$ cat config.mk
export PLATFORM = ihp-sg13g2
export DESIGN_NAME = stop_light_monitor_flat
export DESIGN_NICKNAME = d
export VERILOG_FILES = /design/src/rtl/stop_light_pkg.sv /design/src/rtl/stop_light_monitor_if.sv /design/src/rtl/stop_light_dwell_ctr.sv /design/src/rtl/stop_light_monitor.sv /design/src/flat_wrapper.sv
export SDC_FILE = /design/constraint.sdc
export NUM_CORES = 1
export LEC_CHECK = 0
export ABC_AREA = 1
export BUFFER_PORTS_ARGS = -buffer_cell sg13g2_buf_4
export CELL_PAD_IN_SITES_DETAIL_PLACEMENT = 1
export CELL_PAD_IN_SITES_GLOBAL_PLACEMENT = 2
export CORE_MARGIN = 22
export CORE_UTILIZATION = 30
export DETAILED_ROUTE_END_ITERATION = 16
export GPL_ROUTABILITY_DRIVEN = 0
export PLACE_DENSITY_LB_ADDON = 0.05
export SLEW_MARGIN = 20
export SYNTH_ARGS = -nofsm -noshare
export SYNTH_HDL_FRONTEND = slang
export SYNTH_HIERARCHICAL = 1
export SYNTH_SLANG_ARGS = --single-unit
$ cat constraint.sdc
create_clock -name CLK -period 5 [get_ports CLK]
set_input_delay 0.75 -clock CLK [delete_from_list [all_inputs] [get_ports CLK]]
set_output_delay 0.75 -clock CLK [all_outputs]
set_load 0.005 [all_outputs]
$ cat src/rtl/stop_light_pkg.sv
// stop_light_pkg: phase encoding, fault codes and default dwell counts shared by
// the stop-light controller and its monitor.
package stop_light_pkg;
    typedef enum logic [2:0] {PH_SYNC, PH_LEFT, PH_GREEN, PH_AMBER, PH_RED} phase_t;
    localparam logic [2:0] FC_NONE = 3'd0, FC_ILLEGAL = 3'd1, FC_ORDER = 3'd2,
                           FC_SHORT = 3'd3, FC_LONG = 3'd4;
    localparam int DEF_LEFT_STEPS = 2, DEF_GREEN_STEPS = 3, DEF_AMBER_STEPS = 1, DEF_RED_STEPS = 5;
    // lamp vector order is {Red, Amber, Green, LeftGreen}
    function automatic logic [3:0] lamp_of(phase_t p);
        return p == PH_LEFT ? 4'b0001 : p == PH_GREEN ? 4'b0010 :
               p == PH_AMBER ? 4'b0100 : p == PH_RED ? 4'b1000 : 4'b0000;
    endfunction
    function automatic phase_t succ_of(phase_t p);
        return p == PH_LEFT ? PH_GREEN : p == PH_GREEN ? PH_AMBER :
               p == PH_AMBER ? PH_RED : p == PH_RED ? PH_LEFT : PH_SYNC;
    endfunction
endpackage

$ cat src/rtl/stop_light_monitor_if.sv
// stop_light_monitor_if: observed lamps in, decoded monitor status out.
interface stop_light_monitor_if;
    logic       LeftGreen, Green, Amber, Red;
    logic [2:0] phase;
    logic       synced;
    logic [3:0] dwell;
    logic       fault;
    logic [2:0] fault_code;
    logic [7:0] cycle_cnt;
    modport master (output LeftGreen, Green, Amber, Red,
                    input phase, synced, dwell, fault, fault_code, cycle_cnt);
    modport slave  (input LeftGreen, Green, Amber, Red,
                    output phase, synced, dwell, fault, fault_code, cycle_cnt);
endinterface

$ cat src/rtl/stop_light_dwell_ctr.sv
// stop_light_dwell_ctr: 4-bit dwell counter (clear > load-1 > increment) with limit compare.
module stop_light_dwell_ctr (
    input  logic       CLK,
    input  logic       RST,
    input  logic       clr,
    input  logic       load,
    input  logic       inc,
    input  logic [3:0] limit,
    output logic [3:0] cnt,
    output logic       at_limit
);
    always_ff @(posedge CLK or posedge RST)
        if (RST)       cnt <= 4'd0;
        else if (clr)  cnt <= 4'd0;
        else if (load) cnt <= 4'd1;
        else if (inc)  cnt <= cnt + 4'd1;
    assign at_limit = cnt == limit;
endmodule

$ cat src/rtl/stop_light_monitor.sv
// stop_light_monitor: tracks the LEFT-GREEN-AMBER-RED lamp sequence, checks dwell
// times, latches the first fault and counts complete correct cycles.
module stop_light_monitor import stop_light_pkg::*; #(
    parameter int LEFT_STEPS  = DEF_LEFT_STEPS,
    parameter int GREEN_STEPS = DEF_GREEN_STEPS,
    parameter int AMBER_STEPS = DEF_AMBER_STEPS,
    parameter int RED_STEPS   = DEF_RED_STEPS
) (
    input logic CLK,
    input logic RST,
    stop_light_monitor_if.slave bus
);
    phase_t     state, state_n;
    logic [3:0] cur, prev, limit, dwell;
    logic       legal, same, succ, go, at_lim, clr, load, inc, viol, fault;
    logic [2:0] code_n, fault_code;
    logic [7:0] cycle_cnt;

    assign cur = {bus.Red, bus.Amber, bus.Green, bus.LeftGreen};

    always_ff @(posedge CLK or posedge RST)
        if (RST) state <= PH_SYNC;
        else     state <= state_n;

    always_comb begin
        limit = state == PH_LEFT ? 4'(LEFT_STEPS) : state == PH_GREEN ? 4'(GREEN_STEPS) :
                state == PH_AMBER ? 4'(AMBER_STEPS) : 4'(RED_STEPS);
        legal = $onehot(cur);
        same = cur == lamp_of(state);
        succ = cur == lamp_of(succ_of(state));
        go = state == PH_SYNC && prev == 4'b1000 && cur == 4'b0001;
        // a successor lamp can only arrive early, since dwell never passes the limit
        code_n = state == PH_SYNC ? FC_NONE : !legal ? FC_ILLEGAL : !(same || succ) ? FC_ORDER :
                 succ && !at_lim ? FC_SHORT : same && at_lim ? FC_LONG : FC_NONE;
        viol = code_n != FC_NONE;
        state_n = viol ? PH_SYNC : go ? PH_LEFT : succ ? succ_of(state) : state;
        clr = viol || (state == PH_SYNC && !go);
        load = go || (state != PH_SYNC && succ);
        inc = state != PH_SYNC && same;
    end

    stop_light_dwell_ctr u_dwell (
        .CLK(CLK), .RST(RST), .clr(clr), .load(load), .inc(inc),
        .limit(limit), .cnt(dwell), .at_limit(at_lim)
    );

    // reaching RED while synced implies LEFT, GREEN, AMBER were all walked in order
    always_ff @(posedge CLK or posedge RST)
        if (RST) begin
            prev       <= 4'b0000;
            fault      <= 1'b0;
            fault_code <= FC_NONE;
            cycle_cnt  <= 8'd0;
        end else begin
            prev  <= cur;
            fault <= fault | viol;
            if (viol && !fault) fault_code <= code_n;
            if (state == PH_RED && succ && !viol && cycle_cnt != 8'hFF) cycle_cnt <= cycle_cnt + 8'd1;
        end

    assign bus.phase      = state;
    assign bus.synced     = state != PH_SYNC;
    assign bus.dwell      = dwell;
    assign bus.fault      = fault;
    assign bus.fault_code = fault_code;
    assign bus.cycle_cnt  = cycle_cnt;
endmodule

$ cat src/flat_wrapper.sv
// flat-port wrapper written by rule: the top's interface ports become plain ports
module stop_light_monitor_flat import stop_light_pkg::*;
#(
    parameter int LEFT_STEPS  = DEF_LEFT_STEPS,
    parameter int GREEN_STEPS = DEF_GREEN_STEPS,
    parameter int AMBER_STEPS = DEF_AMBER_STEPS,
    parameter int RED_STEPS   = DEF_RED_STEPS
)
  (CLK, RST, bus_LeftGreen, bus_Green, bus_Amber, bus_Red, bus_phase, bus_synced, bus_dwell, bus_fault, bus_fault_code, bus_cycle_cnt);
  stop_light_monitor_if bus_i ();
  input logic CLK;
  input logic RST;
  input wire logic [$bits(bus_i.LeftGreen)-1:0] bus_LeftGreen;
  input wire logic [$bits(bus_i.Green)-1:0] bus_Green;
  input wire logic [$bits(bus_i.Amber)-1:0] bus_Amber;
  input wire logic [$bits(bus_i.Red)-1:0] bus_Red;
  output wire logic [$bits(bus_i.phase)-1:0] bus_phase;
  output wire logic [$bits(bus_i.synced)-1:0] bus_synced;
  output wire logic [$bits(bus_i.dwell)-1:0] bus_dwell;
  output wire logic [$bits(bus_i.fault)-1:0] bus_fault;
  output wire logic [$bits(bus_i.fault_code)-1:0] bus_fault_code;
  output wire logic [$bits(bus_i.cycle_cnt)-1:0] bus_cycle_cnt;
  assign bus_i.LeftGreen = bus_LeftGreen;
  assign bus_i.Green = bus_Green;
  assign bus_i.Amber = bus_Amber;
  assign bus_i.Red = bus_Red;
  assign bus_phase = bus_i.phase;
  assign bus_synced = bus_i.synced;
  assign bus_dwell = bus_i.dwell;
  assign bus_fault = bus_i.fault;
  assign bus_fault_code = bus_i.fault_code;
  assign bus_cycle_cnt = bus_i.cycle_cnt;
  stop_light_monitor #(.LEFT_STEPS(LEFT_STEPS), .GREEN_STEPS(GREEN_STEPS), .AMBER_STEPS(AMBER_STEPS), .RED_STEPS(RED_STEPS)) u_core (.CLK(CLK), .RST(RST), .bus(bus_i));
endmodule
== Word-level counts from Yosys, hierarchy flattened ==
Index checks and enable logic that the tools add are counted.
Word-level totals
  bits of input ports: 6
  logic and storage cells: 76
  register bits: 23
Cells by class
  add/sub/neg operators: 5
  bitwise gates (word level): 1
  equality and inequality tests: 15
  muxes and demuxes: 26
  reduce and logical (&&, ||, !) cells: 23
Operators by type and width (count)
  2-to-1 mux 4 bit: 13
  2-to-1 mux 3 bit: 12
  equality test 3 x 2 -> 1 bit (second input constant): 4
  equality test 4 bit: 3
  nonzero test 3 bit: 4
  logical AND 1 bit: 11
  equality test 3 x 1 -> 1 bit (second input constant): 3
  adder 8 x 1 -> 8 bit (second input constant): 1
  != test 8 bit (second input constant): 1
  equality test 3 bit (second input constant): 2
  adder 1 x 1 -> 2 bit: 2
  adder 4 x 1 -> 4 bit (second input constant): 1
  equality test 4 x 1 -> 1 bit (second input constant): 1
  equality test 4 bit (second input constant): 1
  logical NOT 1 bit: 4
  adder 3 bit: 1
  logical NOT 3 bit: 1
  logical OR 1 bit: 3
  2-to-1 mux 1 bit: 1
  OR 1 bit: 1

== Depth between registers and ports, before layout ==
Gate-level depths: netlist of the first run.
  depth after elaboration: 20
  depth in mapped cells: 16
  mapped depth without buffers: 16

== By module ==
The synthesis of the first run kept the hierarchy.
By module, submodules not included
  stop_light_monitor: cells each 162, seq. area each 930.8 um^2, instances 1, area each 2164.6 um^2
  stop_light_dwell_ctr: cells each 28, seq. area each 196.0 um^2, instances 1, area each 444.5 um^2

== Worst setup path before layout of the first run ==
No wires, ideal clock.
  path type: input to register
  start: input bus_Amber
  end: register u_core.u_dwell.cnt[2]
  library setup time: 0.126 ns
  buffers on the path: 0
  arrival: 1.696 ns
  required time: 4.874 ns
  slack: 3.178 ns
  cell stages on the path: 11
  cells stage by stage: nor2_1 o21ai_1 a21oi_2 nand3_1 nand3_1 nand2_1 nor2b_2 nand2_1 nor2_1 inv_1 nor3_2
On the way
  longest elaborated chain between the ends: 10
  elaborated cells between the ends (all ways): 25
  classes of those cells: add/sub (2); eq/ne (4); mux (7); reduce/logical (12)
RTL lines
  from (decl): RTL line flat_wrapper.sv:15  | input wire logic [$bits(bus_i.Amber)-1:0] bus_Amber;
  branches (longest 8 deep; another with adder 3 bit)
  logical OR 1 bit *: RTL line stop_light_monitor.sv:37  | clr = viol || (state == PH_SYNC && !go);
  named net u_core.clr: RTL line stop_light_monitor.sv:15  | logic legal, same, succ, go, at_lim, clr, load, inc, viol, fault;
  nonzero test 3 bit (no source line) / 2-to-1 mux 4 bit (equally long branches)
  to (signal assigned): RTL line stop_light_dwell_ctr.sv:16  | else if (inc) cnt <= cnt + 4'd1;
  to (decl): RTL line stop_light_dwell_ctr.sv:9  | output logic [3:0] cnt,
Mark *: on every way through the listed nets, which the timed path passes.
A chain may end at the register's enable or synchronous reset.

== Worst setup path after layout of the first run ==
  start: input bus_Amber
  end: register u_core.cycle_cnt[0] (netlist: u_core/bus.cycle_cnt[0])
On the way
  longest elaborated chain between the ends: 11
  elaborated cells between the ends (all ways): 18
  classes of those cells: add/sub (2); eq/ne (3); mux (5); reduce/logical (8)
RTL lines
  branches (longest 9 deep; another with adder 3 bit)
  logical AND 1 bit * (2 in series): RTL line stop_light_monitor.sv:58  | if (state == PH_RED && succ && !viol && cycle_cnt != 8'hFF) cycle_cnt <= cycle_cnt + 8'd1;
  to (signal assigned): RTL line stop_light_monitor.sv:58
  to (decl): RTL line stop_light_monitor.sv:17  | logic [7:0] cycle_cnt;
Every way passes the cells marked *.

==> key figures, run 1 <==
Yosys
  – Syn. warnings: 5
  – Cell variety after synth: 23
  – Syn_nets: 196
  – Synth area leader: dfrbpq_1
  – Synthesized area: 2610 um^2
  – Register area share after synthesis: 43.2%
  – FF+latch count, synth: 23
  – Synth top area share: 43.2%
  – Mapped Cells: 190
  – Mean Syn Cell Area: 13.7 um^2
  – Area contributors post-synth: dfrbpq_1 (43%), nand2_1 (14%), nand3_1 (7.3%), inv_1 (4.6%), xnor2_1 (3.9%)

Clocking
  – Clock slew at the register clock pins of the worst setup and hold paths: 40 ps
  – CTS tree: built
  – Post-CTS setup repair buffer count: 0
  – TritonCTS Sinks: 23
  – Post_cts resized: 0
  – CTS H-tree depth: 2
  – Worst-Skew Late Latency: 200 ps
  – Hold bufs inserted after CTS: 0
  – CTS buffer count: 5
  – Root buf cell: buf_4
  – CTS Buffer Depth: 2

Route
  – Routed vias: 1245
  – Final wirelength: 5.50 mm
  – Final antenna-violating net count: 0
  – Post-DR vias/cell: 5.53
  – # DRC: 0
  – WL/cell: 24.4 um
  – DR iter-0 viols: 59
  – Iteration count of the initial detailed-routing pass: 4

GRT
  – Most used routing layer: Metal2
  – GRT Resource Usage Total: 4.21%
  – Metal2 GRT Util: 10.4%
  – First-pass GRT wire length: 8.88 mm
  – GR Util Metal4: 0%
  – Initial antenna violation count: 0
  – Metal3 usage: 6.88%
  – GRT overflow: 0
  – Number of global-route vias before repair: 1357
  – Largest net degree at the start of global routing: 9

STA
  – Worst Tran Pin Value: 431 ps
  – Max-fanout violation count: 0
  – Final Hold Vio Count: 0
  – Post-layout min period: 2040 ps
  – Worst clock skew: 11.1 ps
  – Setup_tns: 0 ps
  – Final setup viols: 0
  – Relative slew slack: 82.8%
  – Max-slew violations: 0
  – Final Cycle Share: 40.9%
  – Setup ws final: 2960 ps
  – Maximum clock rate: 0.489 GHz
  – RSZ-0062 raised after global routing: no

Place
  – Pre-CTS setup slack: 2720 ps
  – HPWL after detailed placement: 4.45 mm
  – I/O Buffers: 25

Critical path
  – CP Max Fanout: 8
  – Worst path max stage delay: 430 ps
  – Reg2reg setup slack: 2990 ps
  – Crit path buffers/inverters: 1
  – Critical path arrival: 2120 ps
  – Crit Path Category: input pin to flip-flop
  – Cells along the critical path: buf_4 -> nor2_1 -> o21ai_1 -> a21oi_2 -> nand3_1 -> a21oi_2 -> nand4_1 -> nand2_1 -> nand2_1
  – CP Launch Type: input pin
  – Crit path capture type: flip-flop
  – CP max-delay cell: nand4_1
  – Kind of cell adding the most delay to the critical path: simple AND/OR/NAND/NOR gates
  – Critical path required time: 5070 ps

Floorplanning
  – Die W: 137 um
  – Die Y: 137 um
  – Starting Density: 30.9%
  – Number of top-level pins: 26
  – DIE AREA: 18800 um^2
  – Tapcell count: 0
  – Core area: 8450 um^2
  – Num rows: 24

Pwr
  – Part of the power in registers: 58.7%
  – Leakage: 329 nW
  – Pwr dens: 145 nW/um^2
  – Sw Share: 25.7%
  – Internal Power: 328 uW
  – Combinational share of power: 22.5%
  – Sw Pwr: 113 uW
  – Clock share of power: 18.7%
  – Max IR drop VDD: 0.00126 V

Cells and area
  – Most frequent cells in the layout: nand2_1 (51), buf_4 (30), inv_1 (23), dfrbpq_1 (23), nand3_1 (21)
  – Share of cells above drive strength 1: 21.8%
  – Area grow syn2layout: 16.6%
  – Nets: 232
  – Post-layout util: 36.0%
  – Most common cell after layout, fill and taps aside: nand2_1
  – # fillers: 634
  – Diode count: 0

Min path
  – Hold crit path type: flip-flop to flip-flop

Job
  – Max Cap Viol: 0

Outcome
  – Outcome: completed
==> path summary, 6_finish.rpt <==
kind	startpoint	endpoint	cells past startpoint
max	bus_Amber	u_core/bus.cycle_cnt[0]$_DFFE_PP0P_	9
max reg2reg	u_core/bus.phase[1]$_DFFE_PP0P_	u_core/u_dwell/cnt[3]$_DFFE_PP0P_	16
min	u_core/bus.fault_code[2]$_DFFE_PP0P_	u_core/bus.fault_code[2]$_DFFE_PP0P_	2
max in group asynchronous	RST	u_core/prev[3]$_DFF_PP0_	4
min reg2reg	u_core/bus.fault_code[2]$_DFFE_PP0P_	u_core/bus.fault_code[2]$_DFFE_PP0P_	2
min in group asynchronous	RST	u_core/u_dwell/cnt[0]$_DFFE_PP0P_	2
==> worst register-to-register path: stages, from the launching register on <==
cell      delay, ps
dfrbpq_1        270
inv_1           110
nor2_2          110
nand2_1         140
nand2_1         110
xnor2_1         110
nand2_1          60
nor3_1          180
inv_1            60
nand3_1          50
nand2_1          70
nand2_1          70
nor2b_2         150
nand2_1          90
nor2_1          120
inv_1           100
nor3_2          100
==> state kept, by name, summed over array words and instances (netlist names) <==
name and cells:
u_core/u_dwell/cnt 4, u_core/bus.fault_code 3, u_core/bus.phase 3, u_core/prev 4, u_core/bus.fault 1, u_core/bus.cycle_cnt 8
==> cell usage after synthesis <==
master    count
a21o_1        1
a21oi_1       5
a21oi_2       3
buf_16        1
dfrbpq_1     23
inv_1        22
inv_2         1
nand2_1      51
nand2_2       7
nand2b_1      4
nand3_1      21
nand4_1       2
nor2_1       13
nor2_2        5
nor2b_1       6
nor2b_2       1
nor3_1        3
nor3_2        2
nor4_1        1
o21ai_1       5
tielo         1
xnor2_1       7
xor2_1        5
==> metal layers <==
layer / vias up / routed length (um)
Metal5: - / 0
Metal4: 0 / 70
Metal3: 11 / 2470
Metal2: 548 / 2960
Metal1: 686 / -
==> per-stage QoR <==
| stage | std cells | instance area, um^2 | hold WS, ps | total power [mW] |
|---|---|---|---|---|
| finish | 225 | 3040 | 293 | 0.441 |
| global route | 225 | 3040 | 317 | 0.466 |
| global placement | 219 | 2960 | 282 | 0.363 |
| detailed placement | 219 | 2960 | 283 | 0.364 |
| floorplan | 190 | 2610 | 273 | 0.334 |
| CTS | 225 | 3040 | 298 | 0.447 |
==> logic make-up after synthesis <==
| logic type | after synthesis | synth area share, % |
|---|---|---|
| buffers and inverters | 24 | 6.61 |
| and+or+nand+nor | 116 | 37.6 |
| other | 1 | 0.278 |
| AOI/OAI and AO/OA | 14 | 5.63 |
| xor gates and xnor gates | 12 | 6.68 |
| DFF | 23 | 43.2 |
==> final cells by class <==
type	count	area, um^2	area share [%]
multi-input cells	142	1300	42.8
tie cells	1	7.26	0.239
flip-flops and latches	23	1130	37.1
clock inverters	1	5.44	0.179
inverters	23	127	4.18
repair buffers	30	399	13.1
clock buffers	5	72.6	2.39
==> power groups by stage <==
stage / combinational [mW] / clock [mW] / sequential (mW)
2_1_floorplan: 0.0726 / 0 / 0.261
3_3_place_gp: 0.0994 / 0 / 0.263
3_5_place_dp: 0.101 / 0 / 0.263
4_1_cts: 0.101 / 0.0864 / 0.259
5_1_grt: 0.112 / 0.0936 / 0.260
6_report: 0.0995 / 0.0828 / 0.259
Power figures use the tool's default switching activity.
==> run 2, diff against run 1 <==
--- a/config.mk
+++ b/config.mk
@@ -5,7 +5,7 @@
 export SDC_FILE = /design/constraint.sdc
 export NUM_CORES = 1
 export LEC_CHECK = 0
-export ABC_AREA = 1
+export ABC_AREA = 0
 export BUFFER_PORTS_ARGS = -buffer_cell sg13g2_buf_4
 export CELL_PAD_IN_SITES_DETAIL_PLACEMENT = 1
 export CELL_PAD_IN_SITES_GLOBAL_PLACEMENT = 2
==> constraint.sdc (replaced) <==
create_clock -name CLK -period 1.7 [get_ports CLK]
set_input_delay 0.255 -clock CLK [delete_from_list [all_inputs] [get_ports CLK]]
set_output_delay 0.255 -clock CLK [all_outputs]
set_load 0.005 [all_outputs]
==> key figures, run 2 <==
Outcome
  – Outcome: completed

Yosys
  – Area contributors post-synth: dfrbpq_1 (39%), nor2_1 (4.5%), o21ai_1 (4.4%), xor2_1 (4.0%), a21o_1 (4.0%)
  – Register area share after synthesis: 39.1%
  – Syn. warnings: 5
  – Synthesized area: 2880 um^2
  – Cell variety after synth: 31
  – Top-count cell post-synth: dfrbpq_1
  – FF+latch count, synth: 23
  – Main synth FF type: dfrbpq_1
  – Synth area leader: dfrbpq_1
  – Top cells by count, synth: dfrbpq_1 (23), nor2_1 (18), o21ai_1 (14)
  – Mean Syn Cell Area: 14.7 um^2
  – Synth top area share: 39.1%
  – Mapped Cells: 196
  – Syn_nets: 202

Route
  – WL/cell: 27.5 um
  – Detail Route Metal4 WL: 130 um
  – Post-DR vias/cell: 6.12
  – # DRC: 0
  – DRT Metal2 WL: 3.80 mm
  – Iteration count of the initial detailed-routing pass: 4
  – DR iter-0 viols: 87
  – Top Metal Used: Metal5
  – Final wirelength: 6.93 mm
  – Metal3 wire length: 2.97 mm
  – Final antenna-violating net count: 0
  – Routed vias: 1543

Floorplanning
  – Starting Density: 31.2%
  – Core area: 9250 um^2
  – Die Y: 142 um
  – Num rows: 25
  – Tapcell count: 0
  – DIE AREA: 20200 um^2
  – Die W: 142 um
  – Number of top-level pins: 26

Clocking
  – Clock slew at the register clock pins of the worst setup and hold paths: 50 ps
  – CTS Buffer Depth: 2
  – CTS tree: built
  – CTS buffer count: 5
  – Root buf cell: buf_4
  – TritonCTS Sinks: 23
  – CTS H-tree depth: 2
  – Worst-Skew Late Latency: 190 ps

GRT
  – Initial antenna violation count: 0
  – First-pass GRT wire length: 10.9 mm
  – Number of global-route vias before repair: 1642
  – Largest net degree at the start of global routing: 9
  – GRT overflow: 0
  – GRT Resource Usage Total: 4.84%

Cells and area
  – Nets: 259
  – # fillers: 695
  – Seq. cell area: 1130 um^2
  – Biggest register: u_core/bus.cycle_cnt
  – Post-layout util: 37.4%
  – Area of the multi-input gates: 1570 um^2
  – Most frequent cells in the layout: buf_4 (30), buf_1 (30), dfrbpq_1 (22), nor2_1 (17)
  – Area grow syn2layout: 20.1%
  – Max reg flops: 8
  – Share of cells above drive strength 1: 17.1%
  – Top flop regs: u_core/bus.cycle_cnt: 8 flops, u_core/prev: 4 flops, u_core/u_dwell/cnt: 4 flops
  – Diode count: 0

STA
  – Maximum clock rate: 0.631 GHz
  – Relative slew slack: 88.0%
  – Max-fanout violation count: 0
  – Final Cycle Share: 93.3%
  – Final setup viols: 0
  – Worst Tran Pin Value: 301 ps
  – Post-layout min period: 1590 ps
  – Final Hold Vio Count: 0
  – Worst clock skew: 2.47 ps
  – Max-slew violations: 0
  – Setup_tns: 0 ps

Critical path
  – Crit path buffers/inverters: 2
  – Kind of cell adding the most delay to the critical path: simple AND/OR/NAND/NOR gates
  – CP max-delay cell: dfrbpq_1
  – Worst path max stage delay: 240 ps
  – Reg2reg setup slack: 110 ps
  – Crit Path Category: flip-flop to flip-flop
  – CP Max Fanout: 5
  – Critical path arrival: 1650 ps
  – Crit path capture type: flip-flop
  – CP dominant cell by count: nor2_2
  – Critical path required time: 1760 ps
  – CP Launch Type: flip-flop
  – Cells along the critical path: nor2_2 -> or2_1 -> xor2_1 -> nor4_2 -> inv_1 -> a21o_2 -> nor2_2 -> a221oi_1 -> or3_1 -> buf_1 -> nor2_1

Pwr
  – Leakage: 353 nW
  – Max IR drop VDD: 0.00221 V
  – Pwr dens: 339 nW/um^2

Place
  – HPWL after detailed placement: 5.62 mm
  – I/O Buffers: 25

Job
  – Max Cap Viol: 0

Min path
  – Hold crit path type: input pin to flip-flop
[run 2: path summary, 6_finish.rpt]
path,from,endpoint,cells past startpoint
min in group asynchronous,RST,u_core/u_dwell/cnt[0]$_DFFE_PP0P_,2
max in group asynchronous,RST,u_core/bus.cycle_cnt[1]$_DFFE_PP0P_,3
min reg2reg,u_core/bus.cycle_cnt[7]$_DFFE_PP0P_,u_core/bus.cycle_cnt[7]$_DFFE_PP0P_,2
max,u_core/bus.phase[1]$_DFFE_PP0P_,u_core/u_dwell/cnt[0]$_DFFE_PP0P_,11
min,bus_Amber,u_core/prev[2]$_DFF_PP0_,1
max reg2reg,u_core/bus.phase[1]$_DFFE_PP0P_,u_core/u_dwell/cnt[0]$_DFFE_PP0P_,11
[run 2: timing repair]
item,in CTS,in global routing
setup endpoints to repair,0,13
setup buffers,0,7
hold buffers,0,0
resized for setup,0,4
[run 2: kinds of logic (layout without fill, tap and decap cells)]
group           Yosys count  in the layout  synth area share, %
compound gates           41             41                 15.3
xor+xnor                 10             10                 5.03
buf+inv                  21             77                 6.80
flops                    23             23                 39.1
mux                       3              3                 1.89
other cells               1              1                0.252
simple gates             97             97                 31.7
[run 2: cell type report]
class                      instances  area share, %
multi-input combinational        151           45.3
sequential                        23           32.6
timing repair buffer              58           17.6
clock buffer                       5           2.10
inverter                          13           2.04
tie                                1          0.210
clock inverter                     1          0.157
[run 2: where the power goes]
part | total, mW | internal, mW | switching, mW
registers | 0.752 | 0.733 | 0.0191
clock network | 0.234 | 0.110 | 0.124
logic | 0.186 | 0.0888 | 0.0970
[run 2: through the flow]
stage	hold WS [ps]	instance area, um^2	total power, mW	instances	setup WS (ps)
2_1_floorplan	287	2890	0.867	196	9.01
3_3_place_gp	307	3320	0.938	239	94.1
3_5_place_dp	324	3320	0.943	239	80.3
4_1_cts	163	3400	1.18	245	59.6
5_1_grt	154	3460	1.22	252	-17.3
6_report	172	3460	1.17	252	115
[run 2: per-layer routing]
metal   up-vias  track usage, %
Metal3       20            7.57
Metal4        2          0.0706
Metal5        -               0
Metal1      819               -
Metal2      702            12.3
